This design was run with modified .lib files in place of the original ASAP7 PDK's. Gate delays, capacitances and power were changed (see the excerpt below), so these are not the results of the original ASAP7. The PDK's .lef, .gds and wire RC files are unchanged.

--- src/rtl/button_event_pkg.sv ---
// ---------------------------------------------------------------------------
// button_event_pkg
//
// Shared types for the button event unit: the event kind codes presented on
// the consumer port, and the per-button tracker states.
// Also provides a small helper that picks the lowest pending kind code
// from a button's pending-bit vector.
// ---------------------------------------------------------------------------
package button_event_pkg;

    // Event kind codes; the numeric value doubles as the pending-bit index
    // and as the within-button priority (lowest code served first).
    typedef enum logic [1:0] {
        PRESS   = 2'd0,
        LONG    = 2'd1,
        REPEAT  = 2'd2,
        RELEASE = 2'd3
    } ev_kind_e;

    // Per-button tracker states.
    typedef enum logic [1:0] {
        IDLE      = 2'd0,
        PRESSED   = 2'd1,
        REPEATING = 2'd2
    } btn_state_e;

    localparam int NUM_KINDS = 4;

    // Returns the index of the lowest set bit (0 when none is set; callers
    // only use the result when at least one bit is set).
    function automatic logic [1:0] lowestKind(input logic [NUM_KINDS-1:0] bits);
        logic [1:0] kind;
        kind = 2'd0;
        for (int j = NUM_KINDS - 1; j >= 0; j--) begin
            if (bits[j]) begin
                kind = 2'(j);
            end
        end
        return kind;
    endfunction

endpackage

--- src/rtl/button_event_unit_btn_tracker.sv ---
// ---------------------------------------------------------------------------
// btn_tracker
//
// Tracks one debounced button: keeps the previous level for edge detection,
// runs the IDLE/PRESSED/REPEATING state machine with its hold counter, and
// emits one-cycle raise strobes for PRESS, LONG, REPEAT and RELEASE.
//
// Ports:
//   clk          clock
//   reset        asynchronous, active-high reset
//   level_i      debounced button level, 1 = pressed
//   held_o       registered copy of level_i (the previous level)
//   pressEv_o    PRESS raised this cycle
//   longEv_o     LONG raised this cycle
//   repeatEv_o   REPEAT raised this cycle
//   releaseEv_o  RELEASE raised this cycle
// ---------------------------------------------------------------------------
module btn_tracker
    import button_event_pkg::*;
#(
    parameter int LONG_CYCLES   = 50_000_000,
    parameter int REPEAT_CYCLES = 10_000_000,
    parameter int CNT_W         = 26
) (
    input  logic clk,
    input  logic reset,
    input  logic level_i,
    output logic held_o,
    output logic pressEv_o,
    output logic longEv_o,
    output logic repeatEv_o,
    output logic releaseEv_o
);

    localparam logic [CNT_W-1:0] LONG_LAST   = CNT_W'(LONG_CYCLES - 1);
    localparam logic [CNT_W-1:0] REPEAT_LAST = CNT_W'(REPEAT_CYCLES - 1);

    btn_state_e       state_q, state_d;
    logic [CNT_W-1:0] cnt_q, cnt_d;
    logic             prev_q;
    logic             riseEdge;
    logic             fallEdge;

    assign riseEdge = level_i & ~prev_q;
    assign fallEdge = ~level_i & prev_q;
    assign held_o   = prev_q;

    // State, hold counter and previous level. Clearing prev on reset means a
    // button still held when reset drops is seen as a fresh press.
    always_ff @(posedge clk or posedge reset) begin
        if (reset) begin
            state_q <= IDLE;
            cnt_q   <= '0;
            prev_q  <= 1'b0;
        end else begin
            state_q <= state_d;
            cnt_q   <= cnt_d;
            prev_q  <= level_i;
        end
    end

    // Next-state and strobe logic. A falling edge wins over everything, so a
    // LONG or REPEAT landing on the release cycle is suppressed. The counter
    // is cleared at each terminal count and therefore never wraps.
    always_comb begin
        state_d     = state_q;
        cnt_d       = cnt_q;
        pressEv_o   = 1'b0;
        longEv_o    = 1'b0;
        repeatEv_o  = 1'b0;
        releaseEv_o = 1'b0;

        if (fallEdge) begin
            releaseEv_o = 1'b1;
            cnt_d       = '0;
            state_d     = IDLE;
        end else begin
            case (state_q)
                IDLE: begin
                    if (riseEdge) begin
                        pressEv_o = 1'b1;
                        cnt_d     = '0;
                        state_d   = PRESSED;
                    end
                end
                PRESSED: begin
                    if (cnt_q == LONG_LAST) begin
                        longEv_o = 1'b1;
                        cnt_d    = '0;
                        state_d  = REPEATING;
                    end else begin
                        cnt_d = cnt_q + 1'b1;
                    end
                end
                REPEATING: begin
                    if (cnt_q == REPEAT_LAST) begin
                        repeatEv_o = 1'b1;
                        cnt_d      = '0;
                    end else begin
                        cnt_d = cnt_q + 1'b1;
                    end
                end
                default: begin
                    state_d = IDLE;
                    cnt_d   = '0;
                end
            endcase
        end
    end

endmodule

--- src/rtl/button_event_unit.sv ---
// ---------------------------------------------------------------------------
// button_event_unit
//
// Turns debounced button levels into PRESS / LONG / REPEAT / RELEASE events
// for the game controller. Each button/kind pair can hold one pending event;
// pending events are handed out one at a time through a valid/ready port,
// buttons served round-robin, lowest kind code first within a button.
//
// Ports:
//   clk          clock
//   reset        asynchronous, active-high reset
//   btn_level_i  debounced button levels, 1 = pressed
//   ev_valid_o   an event is presented
//   ev_ready_i   consumer takes the presented event this cycle
//   ev_btn_o     button index of the presented event
//   ev_kind_o    kind of the presented event (0 PRESS .. 3 RELEASE)
//   held_o       registered copy of btn_level_i
//   overflow_o   sticky: at least one event was dropped
// ---------------------------------------------------------------------------
module button_event_unit
    import button_event_pkg::*;
#(
    parameter int    NUM_BTN       = 5,
    parameter int    LONG_CYCLES   = 50_000_000,
    parameter int    REPEAT_CYCLES = 10_000_000,
    parameter int    CNT_W         = 26,
    localparam int   BTN_W         = (NUM_BTN > 1) ? $clog2(NUM_BTN) : 1
) (
    input  logic               clk,
    input  logic               reset,
    input  logic [NUM_BTN-1:0] btn_level_i,
    output logic               ev_valid_o,
    input  logic               ev_ready_i,
    output logic [BTN_W-1:0]   ev_btn_o,
    output logic [1:0]         ev_kind_o,
    output logic [NUM_BTN-1:0] held_o,
    output logic               overflow_o
);

    localparam int               IDX_W     = BTN_W + 1;
    localparam logic [IDX_W-1:0] NUM_BTN_X = IDX_W'(NUM_BTN);
    localparam logic [BTN_W-1:0] LAST_BTN  = BTN_W'(NUM_BTN - 1);

    logic [NUM_BTN-1:0][NUM_KINDS-1:0] setVec;
    logic [NUM_BTN-1:0][NUM_KINDS-1:0] clrVec;
    logic [NUM_BTN-1:0][NUM_KINDS-1:0] pend_q, pend_d;

    logic [BTN_W-1:0] rrPtr_q, rrPtr_d;
    logic             evValid_q, evValid_d;
    logic [BTN_W-1:0] evBtn_q, evBtn_d;
    ev_kind_e         evKind_q, evKind_d;
    logic             overflow_q, overflow_d;

    logic             loadEn;
    logic             grantFound;
    logic [BTN_W-1:0] grantBtn;
    ev_kind_e         grantKind;
    logic [IDX_W-1:0] scanIdx;
    logic             dropHit;

    // One tracker per button; its four strobes land in that button's row of
    // setVec, ordered by kind code.
    for (genvar b = 0; b < NUM_BTN; b++) begin : gTrk
        btn_tracker #(
            .LONG_CYCLES   (LONG_CYCLES),
            .REPEAT_CYCLES (REPEAT_CYCLES),
            .CNT_W         (CNT_W)
        ) uTracker (
            .clk         (clk),
            .reset       (reset),
            .level_i     (btn_level_i[b]),
            .held_o      (held_o[b]),
            .pressEv_o   (setVec[b][PRESS]),
            .longEv_o    (setVec[b][LONG]),
            .repeatEv_o  (setVec[b][REPEAT]),
            .releaseEv_o (setVec[b][RELEASE])
        );
    end

    // Round-robin search starting at rrPtr_q (the button after the last one
    // granted). The index is wrapped by hand so NUM_BTN need not be a power
    // of two.
    always_comb begin
        grantFound = 1'b0;
        grantBtn   = '0;
        grantKind  = PRESS;
        scanIdx    = '0;
        for (int i = 0; i < NUM_BTN; i++) begin
            scanIdx = {1'b0, rrPtr_q} + IDX_W'(i);
            if (scanIdx >= NUM_BTN_X) begin
                scanIdx = scanIdx - NUM_BTN_X;
            end
            if (!grantFound && (pend_q[scanIdx[BTN_W-1:0]] != '0)) begin
                grantFound = 1'b1;
                grantBtn   = scanIdx[BTN_W-1:0];
                grantKind  = ev_kind_e'(lowestKind(pend_q[scanIdx[BTN_W-1:0]]));
            end
        end
    end

    // Output register reload, pending-bit update and overflow detection.
    // A bit granted and re-raised in the same cycle stays set: the grant
    // takes the old event and the new one takes its place, so nothing is
    // lost and no overflow is flagged.
    always_comb begin
        loadEn     = ~evValid_q | ev_ready_i;
        clrVec     = '0;
        evValid_d  = evValid_q;
        evBtn_d    = evBtn_q;
        evKind_d   = evKind_q;
        rrPtr_d    = rrPtr_q;

        if (loadEn) begin
            evValid_d = grantFound;
            if (grantFound) begin
                clrVec[grantBtn][grantKind] = 1'b1;
                evBtn_d  = grantBtn;
                evKind_d = grantKind;
                rrPtr_d  = (grantBtn == LAST_BTN) ? '0 : grantBtn + 1'b1;
            end
        end

        dropHit    = |(setVec & pend_q & ~clrVec);
        pend_d     = (pend_q & ~clrVec) | setVec;
        overflow_d = overflow_q | dropHit;
    end

    // All arbitration and output state; reset discards every pending and
    // presented event at once.
    always_ff @(posedge clk or posedge reset) begin
        if (reset) begin
            pend_q     <= '0;
            rrPtr_q    <= '0;
            evValid_q  <= 1'b0;
            evBtn_q    <= '0;
            evKind_q   <= PRESS;
            overflow_q <= 1'b0;
        end else begin
            pend_q     <= pend_d;
            rrPtr_q    <= rrPtr_d;
            evValid_q  <= evValid_d;
            evBtn_q    <= evBtn_d;
            evKind_q   <= evKind_d;
            overflow_q <= overflow_d;
        end
    end

    assign ev_valid_o = evValid_q;
    assign ev_btn_o   = evBtn_q;
    assign ev_kind_o  = evKind_q;
    assign overflow_o = overflow_q;

endmodule

--- config.mk ---
export PLATFORM = asap7
export DESIGN_NAME = button_event_unit
export DESIGN_NICKNAME = d
export VERILOG_FILES = /design/src/rtl/button_event_pkg.sv /design/src/rtl/button_event_unit_btn_tracker.sv /design/src/rtl/button_event_unit.sv
export SDC_FILE = /design/constraint.sdc
export NUM_CORES = 1
export LEC_CHECK = 0
export BC_NLDM_LIB_FILES = /design/modified/asap7sc7p5t_AO_RVT_FF_nldm_211120.lib /design/modified/asap7sc7p5t_INVBUF_RVT_FF_nldm_220122.lib /design/modified/asap7sc7p5t_OA_RVT_FF_nldm_211120.lib /design/modified/asap7sc7p5t_SIMPLE_RVT_FF_nldm_211120.lib /design/modified/asap7sc7p5t_SEQ_RVT_FF_nldm_220123.lib
export BUFFER_PORTS_ARGS = -buffer_cell BUFx4_ASAP7_75t_R
export CAP_MARGIN = 20
export CORE_MARGIN = 1.5
export CORE_UTILIZATION = 68
export CORNER = BC
export DETAILED_ROUTE_END_ITERATION = 7
export PLACE_DENSITY = 0.95
export REMOVE_ABC_BUFFERS = 1
export SETUP_SLACK_MARGIN = 50.0
export SLEW_MARGIN = 5
export SYNTH_ARGS = -nofsm -noshare
export SYNTH_HDL_FRONTEND = slang
export SYNTH_SLANG_ARGS = --single-unit
--- constraint.sdc ---
# times in ps, capacitances in fF
create_clock -name clk -period 720 [get_ports clk]
set_input_delay 36 -clock clk [delete_from_list [all_inputs] [get_ports clk]]
set_output_delay 36 -clock clk [all_outputs]
set_load 0.5 [all_outputs]
--- asap7_excerpts/config.mk ---
# Some lines of asap7/config.mk
# The design's config.mk overrides what is set with ?=.
export DONT_USE_CELLS          = *x1p*_ASAP7* *xp*_ASAP7*
export DONT_USE_CELLS          += SDF* ICG*
export MIN_ROUTING_LAYER       ?= M2
export MIN_CLK_ROUTING_LAYER   ?= M4
export MAX_ROUTING_LAYER       ?= M7
--- asap7_excerpts/tech.lef ---
# Some lines of asap7/lef/asap7_tech_1x_201209.lef
LAYER M1
  TYPE ROUTING ;
  DIRECTION VERTICAL ;
  PITCH 0.036 ;
  WIDTH 0.018 ;
END M1
LAYER M2
  TYPE ROUTING ;
  DIRECTION HORIZONTAL ;
  WIDTH 0.018 ;
  PITCH 0.045 0.036 ;
END M2
LAYER M3
  TYPE ROUTING ;
  DIRECTION VERTICAL ;
  PITCH 0.036 ;
  WIDTH 0.018 ;
END M3
LAYER M4
  TYPE ROUTING ;
  DIRECTION HORIZONTAL ;
  PITCH 0.048 ;
  WIDTH 0.024 ;
END M4
LAYER M5
  TYPE ROUTING ;
  DIRECTION VERTICAL ;
  PITCH 0.048 ;
  WIDTH 0.024 ;
END M5
LAYER M6
  TYPE ROUTING ;
  DIRECTION HORIZONTAL ;
  PITCH 0.064 ;
  WIDTH 0.032 ;
END M6
LAYER M7
  TYPE ROUTING ;
  DIRECTION VERTICAL ;
  PITCH 0.064 ;
  WIDTH 0.032 ;
  TYPE ROUTING ;
  DIRECTION VERTICAL ;
END M7
# Some lines of asap7/lef/asap7sc7p5t_28_R_1x_220121a.lef
SITE asap7sc7p5t
  CLASS CORE ;
  SIZE 0.054 BY 0.270 ;
END asap7sc7p5t
--- asap7_excerpts/setRC.tcl ---
# Some lines of asap7/setRC.tcl
# kohm/um and fF/um, for estimates until the routed wires are extracted.
set_layer_rc -layer M2 -resistance 4.62311E-02 -capacitance 1.84542E-01
set_layer_rc -layer M3 -resistance 3.63251E-02 -capacitance 1.53955E-01
set_layer_rc -layer M4 -resistance 2.03083E-02 -capacitance 1.89434E-01
set_layer_rc -layer M5 -resistance 1.93005E-02 -capacitance 1.71593E-01
set_layer_rc -layer M6 -resistance 1.18619E-02 -capacitance 1.76146E-01
set_layer_rc -layer M7 -resistance 1.25311E-02 -capacitance 1.47030E-01
set_wire_rc -signal -resistance 3.23151E-02 -capacitance 1.73323E-01
set_wire_rc -clock -resistance 5.13971E-02 -capacitance 1.44549E-01
--- asap7_excerpts/modified/cells.lib ---
/* Modified .lib (not the original ASAP7 values) */
/* Excerpt of the modified library that the flow read. It holds, for a selection of cell families,
   the type with the most instances after synthesis (run 1). It also covers part of the worst setup
   path after layout (run 1). Some of that path's arcs have their delay table, with only the index
   points near the path's slews and loads. Where several tables fit an arc's edges, the slowest sets
   its delay; tables that set no delay on this path are left out. The other tables are samples, cut
   to their first index points. Units and nominal conditions, the same in each file, are given once.
   Everything else is left out. */
/* /design/modified/asap7sc7p5t_AO_RVT_FF_nldm_211120.lib (modified) */
library (asap7sc7p5t_AO_RVT_FF_nldm_211120) {
  delay_model : table_lookup;
  capacitive_load_unit (1,ff);
  leakage_power_unit : "1pW";
  time_unit : "1ps";
  voltage_unit : "1V";
  input_threshold_pct_fall : 50;
  input_threshold_pct_rise : 50;
  nom_voltage : 0.77;
  output_threshold_pct_fall : 50;
  output_threshold_pct_rise : 50;
  slew_lower_threshold_pct_fall : 10;
  slew_lower_threshold_pct_rise : 10;
  slew_upper_threshold_pct_fall : 90;
  slew_upper_threshold_pct_rise : 90;
  lu_table_template (delay_template_7x7_x1) {
    variable_1 : input_net_transition;
    variable_2 : total_output_net_capacitance;
  }
  cell (AO21x1_ASAP7_75t_R) {
    area : 0.08748;
    leakage_power () {
      value : 77.9143;
    }
    pin (Y) {
      direction : output;
      function : "(A1 * A2) + (B)";
    }
    pin (A1) {
      direction : input;
      capacitance : 0.582808;
    }
    pin (A2) {
      direction : input;
      capacitance : 0.596123;
    }
    pin (B) {
      direction : input;
      capacitance : 0.596395;
    }
  }
  cell (AOI211x1_ASAP7_75t_R) {
    area : 0.17496;
    pin (Y) {
      direction : output;
      function : "(!A1 * !B * !C) + (!A2 * !B * !C)";
      timing () {
        related_pin : "A2";
        timing_sense : negative_unate;
        timing_type : combinational;
        cell_fall (delay_template_7x7_x1) {
          index_1 ("10, 20, 40, 80");
          index_2 ("0.72, 1.44, 2.88");
          values ( \
            "14.7123, 18.2786, 24.9362", \
            "18.1815, 21.6475, 28.4492", \
            "23.2459, 27.7002, 35.3937", \
            "30.0703, 35.7605, 45.5073" \
          );
        }
      }
    }
    pin (A1) {
      direction : input;
      capacitance : 0.860824;
    }
    pin (A2) {
      direction : input;
      capacitance : 0.93718;
    }
    pin (B) {
      direction : input;
      capacitance : 0.916569;
    }
    pin (C) {
      direction : input;
      capacitance : 0.996099;
    }
  }
}
/* /design/modified/asap7sc7p5t_INVBUF_RVT_FF_nldm_220122.lib (modified) */
library (asap7sc7p5t_INVBUF_RVT_FF_nldm_211120) {
  lu_table_template (delay_template_7x7_x1) {
    variable_1 : input_net_transition;
    variable_2 : total_output_net_capacitance;
  }
  cell (BUFx2_ASAP7_75t_R) {
    area : 0.0729;
    leakage_power () {
      value : 166.129;
    }
    pin (Y) {
      direction : output;
      function : "A";
    }
    pin (A) {
      direction : input;
      capacitance : 0.565501;
    }
  }
  cell (BUFx3_ASAP7_75t_R) {
    area : 0.08748;
    pin (Y) {
      direction : output;
      function : "A";
      timing () {
        related_pin : "A";
        timing_sense : positive_unate;
        timing_type : combinational;
        cell_rise (delay_template_7x7_x1) {
          index_1 ("5, 10, 20, 40");
          index_2 ("23.04, 46.08, 92.16");
          values ( \
            "25.4126, 41.727, 74.2906", \
            "26.6044, 42.9162, 75.4814", \
            "28.7567, 45.0809, 77.6422", \
            "31.727, 48.0598, 80.6136" \
          );
        }
      }
    }
    pin (A) {
      direction : input;
      capacitance : 0.679643;
    }
  }
  cell (INVx1_ASAP7_75t_R) {
    area : 0.04374;
    leakage_power () {
      value : 51.8598;
    }
    pin (Y) {
      direction : output;
      function : "!A";
      timing () {
        related_pin : "A";
        timing_sense : negative_unate;
        timing_type : combinational;
        cell_rise (delay_template_7x7_x1) {
          index_1 ("10, 20");
          index_2 ("2.88, 5.76");
          values ( \
            "15.2317, 24.4272", \
            "19.4499, 28.6503" \
          );
        }
      }
    }
    pin (A) {
      direction : input;
      capacitance : 0.690553;
    }
  }
}
/* /design/modified/asap7sc7p5t_OA_RVT_FF_nldm_211120.lib (modified) */
library (asap7sc7p5t_OA_RVT_FF_nldm_211120) {
  lu_table_template (delay_template_7x7_x1) {
    variable_1 : input_net_transition;
    variable_2 : total_output_net_capacitance;
  }
  cell (OAI21x1_ASAP7_75t_R) {
    area : 0.11664;
    leakage_power () {
      value : 183.149;
    }
    pin (Y) {
      direction : output;
      function : "(!A1 * !A2) + (!B)";
      timing () {
        related_pin : "A1";
        timing_sense : negative_unate;
        timing_type : combinational;
        cell_rise (delay_template_7x7_x1) {
          index_1 ("5, 10, 20");
          index_2 ("0.72, 1.44, 2.88");
          values ( \
            "6.09928, 7.63203, 10.5976", \
            "7.30362, 8.81232, 11.787", \
            "9.31352, 11.1796, 14.366" \
          );
        }
      }
    }
    pin (A1) {
      direction : input;
      capacitance : 1.12768;
    }
    pin (A2) {
      direction : input;
      capacitance : 0.981817;
    }
    pin (B) {
      direction : input;
      capacitance : 1.25479;
    }
  }
}
/* /design/modified/asap7sc7p5t_SIMPLE_RVT_FF_nldm_211120.lib (modified) */
library (asap7sc7p5t_SIMPLE_RVT_FF_nldm_250407) {
  lu_table_template (delay_template_7x7) {
    variable_1 : input_net_transition;
    variable_2 : total_output_net_capacitance;
  }
  power_lut_template (power_template_7x7) {
    variable_1 : input_transition_time;
    variable_2 : total_output_net_capacitance;
  }
  cell (AND3x1_ASAP7_75t_R) {
    area : 0.08748;
    cell_leakage_power : 112.844;
    leakage_power () {
      value : 112.844;
    }
    pin (Y) {
      direction : output;
      function : "(A * B * C)";
      internal_power () {
        related_pin : "C";
        rise_power (power_template_7x7) {
          index_1 ("5, 10, 20");
          index_2 ("0.72, 1.44, 2.88");
          values ( \
            "0.456277, 0.468668, 0.483621", \
            "0.442823, 0.455081, 0.47008", \
            "0.43034, 0.438359, 0.45172" \
          );
        }
      }
    }
    pin (A) {
      direction : input;
      capacitance : 0.594523;
    }
    pin (B) {
      direction : input;
      capacitance : 0.557327;
    }
    pin (C) {
      direction : input;
      capacitance : 0.587329;
    }
  }
  cell (AND4x1_ASAP7_75t_R) {
    area : 0.10206;
    pin (Y) {
      direction : output;
      function : "(A * B * C * D)";
      timing () {
        related_pin : "D";
        timing_sense : positive_unate;
        timing_type : combinational;
        cell_fall (delay_template_7x7) {
          index_1 ("5, 10, 20, 40");
          index_2 ("1.44, 2.88, 5.76");
          values ( \
            "12.4071, 15.5964, 21.6511", \
            "13.9203, 17.1183, 23.1763", \
            "16.6517, 19.8432, 25.9191", \
            "20.5759, 23.837, 29.9329" \
          );
        }
      }
    }
    pin (A) {
      direction : input;
      capacitance : 0.598407;
    }
    pin (B) {
      direction : input;
      capacitance : 0.558612;
    }
    pin (C) {
      direction : input;
      capacitance : 0.557021;
    }
    pin (D) {
      direction : input;
      capacitance : 0.573351;
    }
  }
  cell (MAJx2_ASAP7_75t_R) {
    area : 0.13122;
    cell_leakage_power : 156.212;
    leakage_power () {
      value : 156.212;
    }
    pin (Y) {
      direction : output;
      function : "(A * B) + (A * C) + (B * C)";
      timing () {
        related_pin : "B";
        timing_sense : positive_unate;
        timing_type : combinational;
        when : "(A * !C)";
        cell_fall (delay_template_7x7) {
          index_1 ("40, 80, 160");
          index_2 ("1.44, 2.88");
          values ( \
            "39.8546, 43.3107", \
            "49.7682, 53.3432", \
            "64.0632, 67.9103" \
          );
        }
      }
    }
    pin (A) {
      direction : input;
      capacitance : 0.693093;
    }
    pin (B) {
      direction : input;
      capacitance : 1.31323;
    }
    pin (C) {
      direction : input;
      capacitance : 1.13091;
    }
  }
  cell (NAND2x1_ASAP7_75t_R) {
    area : 0.08748;
    cell_leakage_power : 132.171;
    leakage_power () {
      value : 132.171;
    }
    pin (Y) {
      direction : output;
      function : "(!A) + (!B)";
      timing () {
        related_pin : "A";
        timing_sense : negative_unate;
        timing_type : combinational;
        cell_rise (delay_template_7x7) {
          index_1 ("5, 10, 20");
          index_2 ("0.72, 1.44");
          values ( \
            "6.5917, 8.29362", \
            "7.98488, 9.69697", \
            "10.4502, 12.4873" \
          );
        }
      }
      internal_power () {
        related_pin : "B";
        rise_power (power_template_7x7) {
          index_1 ("5, 10");
          index_2 ("0.72, 1.44, 2.88");
          values ( \
            "0.264172, 0.288825, 0.311383", \
            "0.24094, 0.26233, 0.287209" \
          );
        }
      }
    }
    pin (A) {
      direction : input;
      capacitance : 0.917133;
    }
    pin (B) {
      direction : input;
      capacitance : 0.918467;
    }
  }
  cell (NOR2x1_ASAP7_75t_R) {
    area : 0.08748;
    cell_leakage_power : 49.084;
    leakage_power () {
      value : 49.084;
    }
    pin (Y) {
      direction : output;
      function : "(!A * !B)";
      timing () {
        related_pin : "A";
        timing_sense : negative_unate;
        timing_type : combinational;
        cell_rise (delay_template_7x7) {
          index_1 ("5, 10");
          index_2 ("0.72, 1.44");
          values ( \
            "6.93307, 8.86336", \
            "8.1784, 10.1703" \
          );
        }
      }
    }
    pin (A) {
      direction : input;
      capacitance : 0.947813;
    }
    pin (B) {
      direction : input;
      capacitance : 0.960645;
    }
  }
  cell (OR3x1_ASAP7_75t_R) {
    area : 0.08748;
    cell_leakage_power : 125.228;
    leakage_power () {
      value : 125.228;
    }
    pin (Y) {
      direction : output;
      function : "(A) + (B) + (C)";
    }
    pin (A) {
      direction : input;
      capacitance : 0.712528;
    }
    pin (B) {
      direction : input;
      capacitance : 0.668374;
    }
    pin (C) {
      direction : input;
      capacitance : 0.704432;
    }
  }
  cell (OR4x1_ASAP7_75t_R) {
    area : 0.10206;
    pin (Y) {
      direction : output;
      function : "(A) + (B) + (C) + (D)";
      timing () {
        related_pin : "A";
        timing_sense : positive_unate;
        timing_type : combinational;
        cell_fall (delay_template_7x7) {
          index_1 ("10, 20, 40");
          index_2 ("0.72, 1.44, 2.88");
          values ( \
            "21.3842, 24.0902, 28.507", \
            "23.9266, 26.6195, 31.0318", \
            "28.5113, 31.2992, 35.7908" \
          );
        }
      }
    }
    pin (A) {
      direction : input;
      capacitance : 0.716054;
    }
    pin (B) {
      direction : input;
      capacitance : 0.668873;
    }
    pin (C) {
      direction : input;
      capacitance : 0.667444;
    }
    pin (D) {
      direction : input;
      capacitance : 0.687183;
    }
  }
  cell (TIEHIx1_ASAP7_75t_R) {
    area : 0.04374;
    cell_leakage_power : 0.951331;
    leakage_power () {
      value : 0.951331;
    }
    pin (H) {
      direction : output;
      function : "1";
    }
  }
  cell (XOR2x2_ASAP7_75t_R) {
    area : 0.16038;
    cell_leakage_power : 294.936;
    leakage_power () {
      value : 294.936;
    }
    pin (Y) {
      direction : output;
      function : "(A * !B) + (!A * B)";
      timing () {
        related_pin : "A";
        timing_sense : non_unate;
        timing_type : combinational;
        cell_rise (delay_template_7x7) {
          index_1 ("5, 10");
          index_2 ("1.44, 2.88");
          values ( \
            "21.5932, 24.0099", \
            "22.9649, 25.3854" \
          );
        }
      }
    }
    pin (A) {
      direction : input;
      capacitance : 1.1452;
    }
    pin (B) {
      direction : input;
      capacitance : 1.244;
    }
  }
}
/* /design/modified/asap7sc7p5t_SEQ_RVT_FF_nldm_220123.lib (modified) */
library (asap7sc7p5t_SEQ_RVT_FF_nldm_220123) {
  lu_table_template (delay_template_7x7) {
    variable_1 : input_net_transition;
    variable_2 : total_output_net_capacitance;
  }
  power_lut_template (passive_power_template_7x1) {
    variable_1 : input_transition_time;
  }
  cell (DFFASRHQNx1_ASAP7_75t_R) {
    area : 0.37908;
    leakage_power () {
      value : 371.808;
    }
    pin (QN) {
      direction : output;
      function : "IQN";
      timing () {
        related_pin : "CLK";
        timing_sense : non_unate;
        timing_type : rising_edge;
        cell_rise (delay_template_7x7) {
          index_1 ("5, 10, 20");
          index_2 ("0.72, 1.44");
          values ( \
            "31.7718, 34.8092", \
            "33.0747, 36.1209", \
            "35.4034, 38.4499" \
          );
        }
      }
    }
    pin (CLK) {
      direction : input;
      capacitance : 0.543404;
      internal_power () {
        when : "(!D * !RESETN * !SETN * !QN)";
        rise_power (passive_power_template_7x1) {
          index_1 ("5, 10");
          values ( \
            "0.264255, 0.260431" \
          );
        }
      }
    }
    pin (D) {
      direction : input;
      capacitance : 0.673303;
    }
    pin (RESETN) {
      direction : input;
      capacitance : 0.867142;
    }
    pin (SETN) {
      direction : input;
      capacitance : 1.25762;
    }
    ff (IQN,IQNN) {
      clear : "!SETN";
      clocked_on : "CLK";
      next_state : "!D";
      preset : "!RESETN";
    }
  }
}
(results with the modified .lib)
The excerpt's cells in the synthesized netlist (run 1).
Instances and area: DFFASRHQNx1 (number 175, area 66.339 µm²); AND3x1 (number 127, area 11.110 µm²); NAND2x1 (number 123, area 10.760 µm²); INVx1 (number 86, area 3.762 µm²); OR3x1 (number 79, area 6.911 µm²); AO21x1 (number 68, area 5.949 µm²); OR4x1 (number 50, area 5.103 µm²); OAI21x1 (number 45, area 5.249 µm²); BUFx2 (number 41, area 2.989 µm²); AND4x1 (number 32, area 3.266 µm²); XOR2x2 (number 25, area 4.010 µm²); NOR2x1 (number 23, area 2.012 µm²); AOI211x1 (number 8, area 1.400 µm²); BUFx3 (number 5, area 0.437 µm²); MAJx2 (number 2, area 0.262 µm²); TIEHIx1 (number 1, area 0.044 µm²); other types (27) (number 314, area 34.278 µm²); total (number 1204, area 163.879 µm²).

Slew, load and delay along the final worst setup path (run 1). Loads are pin plus wire capacitance. Wire resistance can move a delay away from a plain table lookup.

Path kind: register to register. Clock arrival at the launching flip-flop: 51.1 ps.

Arc by arc: DFFASRHQNx1 (timing arc CLK -> QN, edges rise -> rise, wire delay to the input 0.0 ps, slew at the input 11.6 ps, fanout 1, output load 0.91 fF, cell delay 34.2 ps, output arrival 85.3 ps); BUFx3 (timing arc A -> Y, edges rise -> rise, wire delay to the input 0.1 ps, slew at the input 12.4 ps, fanout 47, output load 40.33 fF, cell delay 31.0 ps, output arrival 116.4 ps); INVx2 (timing arc A -> Y, edges rise -> fall, wire delay to the input 16.0 ps, slew at the input 87.9 ps, fanout 31, output load 24.84 fF, cell delay 65.3 ps, output arrival 197.7 ps); MAJx2 (timing arc B -> Y, edges fall -> fall, wire delay to the input 6.5 ps, slew at the input 100.7 ps, fanout 1, output load 0.61 fF, cell delay 51.4 ps, output arrival 255.5 ps); AO221x1 (timing arc B1 -> Y, edges fall -> fall, wire delay to the input 0.0 ps, slew at the input 11.9 ps, fanout 1, output load 0.59 fF, cell delay 23.1 ps, output arrival 278.7 ps); AO32x1 (timing arc B2 -> Y, edges fall -> fall, wire delay to the input 0.0 ps, slew at the input 10.5 ps, fanout 4, output load 3.21 fF, cell delay 34.0 ps, output arrival 312.7 ps); AND3x1 (timing arc A -> Y, edges fall -> fall, wire delay to the input 0.2 ps, slew at the input 25.2 ps, fanout 3, output load 3.05 fF, cell delay 18.4 ps, output arrival 331.3 ps); AND4x1 (timing arc D -> Y, edges fall -> fall, wire delay to the input 0.7 ps, slew at the input 16.6 ps, fanout 5, output load 5.50 fF, cell delay 24.0 ps, output arrival 356.0 ps); AO21x1 (timing arc A1 -> Y, edges fall -> fall, wire delay to the input 0.8 ps, slew at the input 27.8 ps, fanout 14, output load 12.43 fF, cell delay 54.2 ps, output arrival 411.0 ps); AO211x2 (timing arc B -> Y, edges fall -> fall, wire delay to the input 2.7 ps, slew at the input 78.2 ps, fanout 4, output load 4.01 fF, cell delay 36.3 ps, output arrival 449.9 ps); INVx1 (timing arc A -> Y, edges fall -> rise, wire delay to the input 0.5 ps, slew at the input 18.7 ps, fanout 5, output load 4.51 fF, cell delay 23.9 ps, output arrival 474.4 ps); AOI211x1 (timing arc A2 -> Y, edges rise -> fall, wire delay to the input 0.2 ps, slew at the input 37.3 ps, fanout 1, output load 0.88 fF, cell delay 23.5 ps, output arrival 498.1 ps); OR4x1 (timing arc A -> Y, edges fall -> fall, wire delay to the input 0.1 ps, slew at the input 26.8 ps, fanout 1, output load 0.99 fF, cell delay 26.5 ps, output arrival 524.6 ps); OR4x1 (timing arc B -> Y, edges fall -> fall, wire delay to the input 0.1 ps, slew at the input 10.8 ps, fanout 1, output load 0.87 fF, cell delay 23.9 ps, output arrival 548.7 ps); OR4x1 (timing arc D -> Y, edges fall -> fall, wire delay to the input 0.1 ps, slew at the input 10.0 ps, fanout 1, output load 0.79 fF, cell delay 24.9 ps, output arrival 573.7 ps).

Arrival: 573.8 ps. Required time: 764.3 ps. Path slack: 190.5 ps.

(results with the modified .lib)
==> impl_metrics.env, run 1 <==
export IMPL_status="finished clean"
export IMPL_grt_pass1_wl_um=5460
export IMPL_die_area_um2=343
export IMPL_cts_htree_levels=4
export IMPL_synthToLayoutAreaGrowth_pct=10.9
export IMPL_rsz0062_at_grt="no"
export IMPL_viasPerCell=8.25
export IMPL_drc=0
export IMPL_tns_ps=0
export IMPL_critPathArrivalTime_ps=574
export IMPL_placement_io_buffers=19
export IMPL_root_buffer="BUFx4"
export IMPL_async_reset_ff_share_pct=100
export IMPL_fin_worst_skew_ps=6.13
export IMPL_finalHoldViolations=0
export IMPL_final_cell_mix="DFFASRHQNx1, TIEHIx1, AND3x1, NAND2x1, INVx1"
export IMPL_dp_hpwl_um=2290
export IMPL_cts_buffers=17
export IMPL_routed_wl_um=3370
export IMPL_instances_no_fill=1509
export IMPL_finalSetupViolCount=0
export IMPL_fmax_ghz=1.89
export IMPL_grt_max_degree=122
export IMPL_period_needed_ps=529
export IMPL_synth_cell_types=43
export IMPL_syn_area_per_cell_um2=0.136
export IMPL_power_density_nw_per_um2=7320
export IMPL_grt_overflow=0
export IMPL_dr_total_vias=12452
export IMPL_final_area_um2=182
export IMPL_clock_latency_ps=53
export IMPL_cts_tree="built"
export IMPL_die_w_um=18.5
export IMPL_worstPathCellList="BUFx3, INVx2, MAJx2, AO221x1, AO32x1, AND3x1, AND4x1, AO21x1, AO211x2, INVx1, AOI211x1, OR4x1, OR4x1, OR4x1"
export IMPL_path_buf_inv=3
export IMPL_cp_max_fo=47
export IMPL_period_share_pct=73.5
export IMPL_endpoint_kind="flip-flop"
export IMPL_worstSetupStartpointType="flip-flop"
export IMPL_detail_route_iter0_violations=497
export IMPL_first_pass_iters=4
export IMPL_ir_drop_uv=5040
export IMPL_nets=1390
export IMPL_maxCapViolCount=0
export IMPL_rows=57
export IMPL_required_ps=764
export IMPL_synth_ff_type="DFFASRHQNx1"
export IMPL_worstSetupPathType="flip-flop to flip-flop"
export IMPL_antennaDiodeCount=0
export IMPL_start_util_pct=68.7
export IMPL_slowest_stage="INVx2"
export IMPL_drv_slew=0
export IMPL_tightest_slew_ps=275
export IMPL_cts_resized=0
export IMPL_p_leak_nw=160
export IMPL_ant_nets=0
export IMPL_synthCells=1204
export IMPL_yosysSeqAreaShare_pct=40.5
export IMPL_clkTransAtPathRegs_ps=14
export IMPL_yosys_register_bits=175
export IMPL_coreArea_um2=239
export IMPL_hold_path_class="input port to flip-flop"
export IMPL_crit_family="compound AO/OA/AOI/OAI gates"
export IMPL_synth_area_um2=164
export IMPL_gr_usage_all_layers_pct=11.8
export IMPL_path_common_cell="OR4x1"
export IMPL_drive_gt1_share_pct=23.7
export IMPL_clock_path_buffers=2
export IMPL_yosysWarnings=1
export IMPL_relSlewSlack_pct=13.9
export IMPL_wire_per_inst_um=2.23
export IMPL_placed_area_um2=173
export IMPL_worst_path_largest_cell_delay_ps=65
export IMPL_gp_congestion=0.650
export IMPL_place_inst=1467
export IMPL_grt_pass1_vias=11309
export IMPL_cts_num_sinks=175
export IMPL_die_y_um=18.5
export IMPL_ios=20
-- Yosys cell counts, types with 7 or more instances --
library cell    n  area, um2
AO32x1         13       1.52
AOI211x1        8       1.40
NAND2x1       123       10.8
AND4x1         32       3.27
DFFASRHQNx1   175       66.3
AO22x1          7      0.919
AO21x1         68       5.95
OAI21x1        45       5.25
AND3x1        127       11.1
OA211x2        29       3.38
AND5x1         13       1.52
AOI21x1         7      0.816
INVx1          86       3.76
AND2x2         72       6.30
OR2x2          72       6.30
OR5x1          10       1.17
OR4x1          50       5.10
BUFx2          41       2.99
XOR2x2         25       4.01
OR3x1          79       6.91
XNOR2x2        11       1.76
OA21x2         33       3.37
NOR2x1         23       2.01
-- per-stage QoR --
step	worst slack [ps]	power, mW	hold slack, ps	util, %
2_1_floorplan	190	0.907	27.4	-
3_5_place_dp	224	1.00	36.3	72.7
3_3_place_gp	231	0.991	36.3	72.7
4_1_cts	218	1.31	6.05	76.2
6_report	191	1.33	4.52	76.2
5_1_grt	189	1.36	3.73	76.2
-- power by group --
part           internal [mW]  switching [mW]  total, mW  leakage [nW]
registers              0.220          0.0507      0.271          35.5
logic                  0.327           0.424      0.751           116
clock network          0.125           0.182      0.307          8.75
total                  0.673           0.657       1.33           160
-- worst register-to-register path, stage by stage, from the launching register on --
cell	delay [ps]
DFFASRHQNx1	34
BUFx3	31
INVx2	81
MAJx2	58
AO221x1	23
AO32x1	34
AND3x1	19
AND4x1	25
AO21x1	55
AO211x2	39
INVx1	24
AOI211x1	24
OR4x1	27
OR4x1	24
OR4x1	25
-- repair_timing --
action                                 4_1_cts  5_1_grt
setup buffers                                0        0
setup endpoints to repair                    0        0
endpoints found under the hold margin        5        0
hold buffers                                10        0
-- layout make-up --
type,count,area [um2]
clock inverter,15,4.08
tie,175,7.65
inverter,88,3.92
sequential,175,66.3
clock buffer,17,3.37
fill,1033,56.8
tap,114,3.32
timing repair buffer,34,3.16
multi-input combinational,891,89.8
-- sequential cells by signal, summed over array words and instances, names as in the netlist, 2 cells and up --
register               cells
ev_kind_o                  2
rrPtr_q                    3
gTrk.uTracker.state_q     10
ev_btn_o                   3
gTrk.uTracker.held_o       5
gTrk.uTracker.cnt_q      130
pend_q                    20
-- per-layer routing --
layer	wire length [um]	global-route usage, %	up-vias
M3	1810	25.7	1071
M5	52	1.93	2
M4	451	2.79	84
M1	-	-	4469
M7	0	0	-
M2	1050	26.9	6826
M6	3	0	0
-- cell families after synthesis --
kind of cell	count (synthesis)	share of synthesized area, %
buf+inv	137	4.69
other cells	1	0.0267
simple gates	610	34.0
xor+xnor	36	3.52
fa+ha+maj	2	0.160
compound gates	243	17.1
flops	175	40.5
-- worst paths after layout --
check,from,to,slack [ps],depth (start not counted)
setup / recovery,rrPtr_q[2]$_DFFE_PP0P_,overflow_o$_DFF_PP0_,191,14
hold / removal,ev_ready_i,ev_valid_o$_DFFE_PP0P_,5,3
setup reg to reg,rrPtr_q[2]$_DFFE_PP0P_,overflow_o$_DFF_PP0_,191,14
hold reg to reg,ev_kind_o[1]$_DFFE_PP0P_,ev_kind_o[1]$_DFFE_PP0P_,37,1
max in group asynchronous,reset,gTrk[0].uTracker.cnt_q[20]$_DFFE_PP0P_,571,3
min in group asynchronous,reset,gTrk[3].uTracker.cnt_q[11]$_DFFE_PP0P_,9,2
Note: power is estimated with default switching activity, not from simulation.
==> inputs of run 2 (changes only) <==
--- a/config.mk
+++ b/config.mk
@@ -5,14 +5,15 @@
 export SDC_FILE = /design/constraint.sdc
 export NUM_CORES = 1
 export LEC_CHECK = 0
+export ABC_AREA = 1
 export BC_NLDM_LIB_FILES = /design/modified/asap7sc7p5t_AO_RVT_FF_nldm_211120.lib /design/modified/asap7sc7p5t_INVBUF_RVT_FF_nldm_220122.lib /design/modified/asap7sc7p5t_OA_RVT_FF_nldm_211120.lib /design/modified/asap7sc7p5t_SIMPLE_RVT_FF_nldm_211120.lib /design/modified/asap7sc7p5t_SEQ_RVT_FF_nldm_220123.lib
 export BUFFER_PORTS_ARGS = -buffer_cell BUFx4_ASAP7_75t_R
 export CAP_MARGIN = 20
 export CORE_MARGIN = 1.5
-export CORE_UTILIZATION = 68
+export CORE_UTILIZATION = 64
 export CORNER = BC
 export DETAILED_ROUTE_END_ITERATION = 7
-export PLACE_DENSITY = 0.95
+export PLACE_DENSITY = 0.94
 export REMOVE_ABC_BUFFERS = 1
 export SETUP_SLACK_MARGIN = 50.0
 export SLEW_MARGIN = 5
==> constraint.sdc (replaced) <==
# times in ps, capacitances in fF
create_clock -name clk -period 495 [get_ports clk]
set_input_delay 24.75 -clock clk [delete_from_list [all_inputs] [get_ports clk]]
set_output_delay 24.75 -clock clk [all_outputs]
set_load 0.5 [all_outputs]
(results with the modified .lib)
==> run 2 against run 1 <==
Net effect:
- design area up 7.4%
- worst hold slack worse by 2.5 ps
- register-to-register slack worse by 110 ps
- die area up 13%
- setup slack worse by 110 ps
- non-clock buffer count up 4
- sequential cell count unchanged
- global-route usage down 1.3 points
- sequential share of layout area down 2.5 points
- first-iteration DRC count down 33%
- largest cell class unchanged
- largest power group unchanged
==> impl_metrics.env, run 2 <==
export IMPL_coreArea_um2=274
export IMPL_fin_worst_skew_ps=4.39
export IMPL_place_ws_ps=90.6
export IMPL_layout_commonest_cell="INVx1"
export IMPL_startpoint="rrPtr_q[0]$_DFFE_PP0P_"
export IMPL_nets=1638
export IMPL_relSlewSlack_pct=5.92
export IMPL_finalHoldViolations=0
export IMPL_largest_register_ffs=130
export IMPL_endpoint_kind="flip-flop"
export IMPL_period_share_pct=83.6
export IMPL_m4WireLength_um=413
export IMPL_worst_path_largest_cell_delay_ps=66
export IMPL_cts_num_sinks=175
export IMPL_synth_ff_type="DFFASRHQNx1"
export IMPL_wirelength_m2_um=1140
export IMPL_slowest_stage="DFFASRHQNx1"
export IMPL_antennaDiodeCount=0
export IMPL_fmax_ghz=2.42
export IMPL_post_synth_top_count_cell="INVx1"
export IMPL_seqPwrFrac_pct=15.9
export IMPL_yosysSeqAreaShare_pct=37.3
export IMPL_p_sw_share_pct=58.3
export IMPL_yosys_register_bits=175
export IMPL_root_buffer="BUFx4"
export IMPL_rows=61
export IMPL_final_cell_mix="INVx1, NAND2x1, DFFASRHQNx1, TIEHIx1, AND3x1"
export IMPL_clock_latency_ps=51
export IMPL_top_register="gTrk.uTracker.cnt_q"
export IMPL_cts_htree_levels=4
export IMPL_first_pass_iters=6
export IMPL_yosys_area_top_type="DFFASRHQNx1"
export IMPL_finalSetupViolCount=0
export IMPL_worstPathCellList="XOR2x2, NOR2x1, INVx2, OAI21x1, OAI21x1, NAND2x2, INVx3, NAND2x2, NOR2x2, NAND2x2, OAI21x1, INVx2, NAND2x1, NOR2x1, NAND3x1, NAND3x1, NAND3x1, NOR2x1, NAND2x2"
export IMPL_grt_pass1_wl_um=5460
export IMPL_wire_per_inst_um=1.90
export IMPL_p_leak_nw=167
export IMPL_synth_top_area_share_pct=37.3
export IMPL_die_y_um=19.7
export IMPL_ant_nets=0
export IMPL_ir_drop_uv=10100
export IMPL_worstSetupPathType="flip-flop to flip-flop"
export IMPL_path_common_cell="NAND2x2"
export IMPL_fin_ws_ps=81.0
export IMPL_viasPerCell=7.31
export IMPL_rr_startpoint="rrPtr_q[0]$_DFFE_PP0P_"
export IMPL_yosysWarnings=1
export IMPL_required_ps=532
export IMPL_synthCells=1426
export IMPL_placement_io_buffers=19
export IMPL_p_clk_share_pct=17.3
export IMPL_cts_tree="built"
export IMPL_routed_wl_um=3350
export IMPL_drc=0
export IMPL_cts_buffers=17
export IMPL_yosys_top_cells_count="INVx1, NAND2x1, DFFASRHQNx1, AND3x1, NOR2x1"
export IMPL_cp_max_fo=13
export IMPL_p_comb_share_pct=66.9
export IMPL_drv_slew=0
export IMPL_gr_usage_all_layers_pct=10.5
export IMPL_ios=20
export IMPL_die_area_um2=387
export IMPL_dr_total_vias=12905
export IMPL_async_reset_ff_share_pct=100
export IMPL_status="finished clean"
export IMPL_dp_hpwl_um=2520
export IMPL_switching_power_mw=1.36
export IMPL_internal_power_mw=0.972
export IMPL_critPathArrivalTime_ps=451
export IMPL_tightest_slew_ps=301
export IMPL_synth_area_um2=178
export IMPL_m3_length_um=1720
export IMPL_timing_hold_worst_start="ev_ready_i"
export IMPL_tns_ps=0
export IMPL_syn_area_per_cell_um2=0.125
export IMPL_rsz0062_at_grt="no"
export IMPL_synthToLayoutAreaGrowth_pct=9.84
export IMPL_top_regs="gTrk.uTracker.cnt_q x130, pend_q x20, gTrk.uTracker.state_q x10"
export IMPL_grt_overflow=0
export IMPL_crit_family="simple AND/OR/NAND/NOR gates"
export IMPL_grt_max_degree=118
export IMPL_path_buf_inv=3
export IMPL_power_density_nw_per_um2=11900
export IMPL_detail_route_iter0_violations=333
export IMPL_synth_area_leaders="DFFASRHQNx1, NAND2x1, OAI21x1"
export IMPL_clkTransAtPathRegs_ps=13
export IMPL_maxCapViolCount=0
export IMPL_start_util_pct=64.9
export IMPL_hold_path_class="input port to flip-flop"
export IMPL_grt_pass1_vias=11552
export IMPL_clock_path_buffers=2
export IMPL_period_needed_ps=414
export IMPL_worstSetupStartpointType="flip-flop"
export IMPL_gp_congestion=0.654
export IMPL_die_w_um=19.7
export IMPL_synth_cell_types=43
export IMPL_drive_gt1_share_pct=15.6
[run 2: changes by cell type after synthesis, moves of 19 or more]
cell     previous run  this run
INVx1              86       262
NOR2x1             23       119
NAND2x1           123       208
OR3x1              79         6
OAI21x1            45       112
OR2x2              72         8
OR4x1              50        25
NAND3x1             2        24
BUFx2              41        20
NAND2x2             1        21
XOR2x2             25         6
[run 2: final cells by class]
| cell class | count | area, um2 |
|---|---|---|
| clock buffers | 18 | 3.48 |
| clock inverters | 14 | 1.94 |
| fillers | 1234 | 78.7 |
| inverters | 273 | 12.3 |
| multi-input cells | 950 | 96.5 |
| flip-flops and latches | 175 | 66.3 |
| well taps | 122 | 3.56 |
| tie cells | 175 | 7.65 |
| repair buffers | 38 | 3.41 |
[run 2: power groups by stage]
stage	Combinational, mW	Sequential (mW)	Clock (mW)
after floorplan	1.36	0.377	0
after global placement	1.51	0.374	0
after detailed placement	1.54	0.374	0
after CTS	1.54	0.369	0.404
after global routing	1.62	0.371	0.418
final	1.56	0.370	0.403
[run 2: cell families after synthesis]
kind of cell              count (synthesis)  share of synthesized area [%]
DFF                                     175                           37.3
AOI/OAI and AO/OA                       274                           17.0
buffers and inverters                   300                           8.36
and+or+nand+nor                         669                           36.6
other                                     1                         0.0246
xor gates and xnor gates                  7                          0.640
[run 2: path summary, 6_finish.rpt]
| kind | end | slack [ps] | cells past startpoint |
|---|---|---|---|
| max | overflow_o$_DFF_PP0_ | 81 | 19 |
| min reg2reg | gTrk[3].uTracker.cnt_q[15]$_DFFE_PP0P_ | 38 | 1 |
| min | ev_valid_o$_DFFE_PP0P_ | 2 | 4 |
| max reg2reg | overflow_o$_DFF_PP0_ | 81 | 19 |
| max in group asynchronous | gTrk[3].uTracker.cnt_q[24]$_DFFE_PP0P_ | 351 | 4 |
| min in group asynchronous | gTrk[1].uTracker.cnt_q[6]$_DFFE_PP0P_ | 4 | 3 |
[run 2: metrics by stage]
stage          power (mW)  hold slack [ps]  instances  cell area (um2)  utilization (%)
3_3_place_gp         1.89             30.0       1716              189             68.8
5_1_grt              2.41             1.16       1765              195             71.3
4_1_cts              2.32             1.03       1764              195             71.2
6_report             2.33             1.99       1765              195             71.3
3_5_place_dp         1.91             30.1       1716              189             68.8
2_1_floorplan        1.73             16.2       1573              183                -
[run 2: worst min-delay path, stage by stage]
cell	delay (ps)
BUFx2	8
BUFx4	12
OR2x2	13
NAND2x1	5
[run 2: per-layer routing]
metal  global-route usage, %  vias to the layer above
M7                         0                        -
M6                         0                        0
M5                      2.26                        2
M4                      2.25                       63
M3                      21.6                     1001
M2                      25.0                     6953
M1                         -                     4886
[run 2: repair_timing]
item | CTS | global route
hold buffers | 16 | 1
endpoints found under the hold margin | 8 | 3
resized for setup | 0 | 0
endpoints found under the setup margin | 0 | 0
setup buffers | 0 | 0
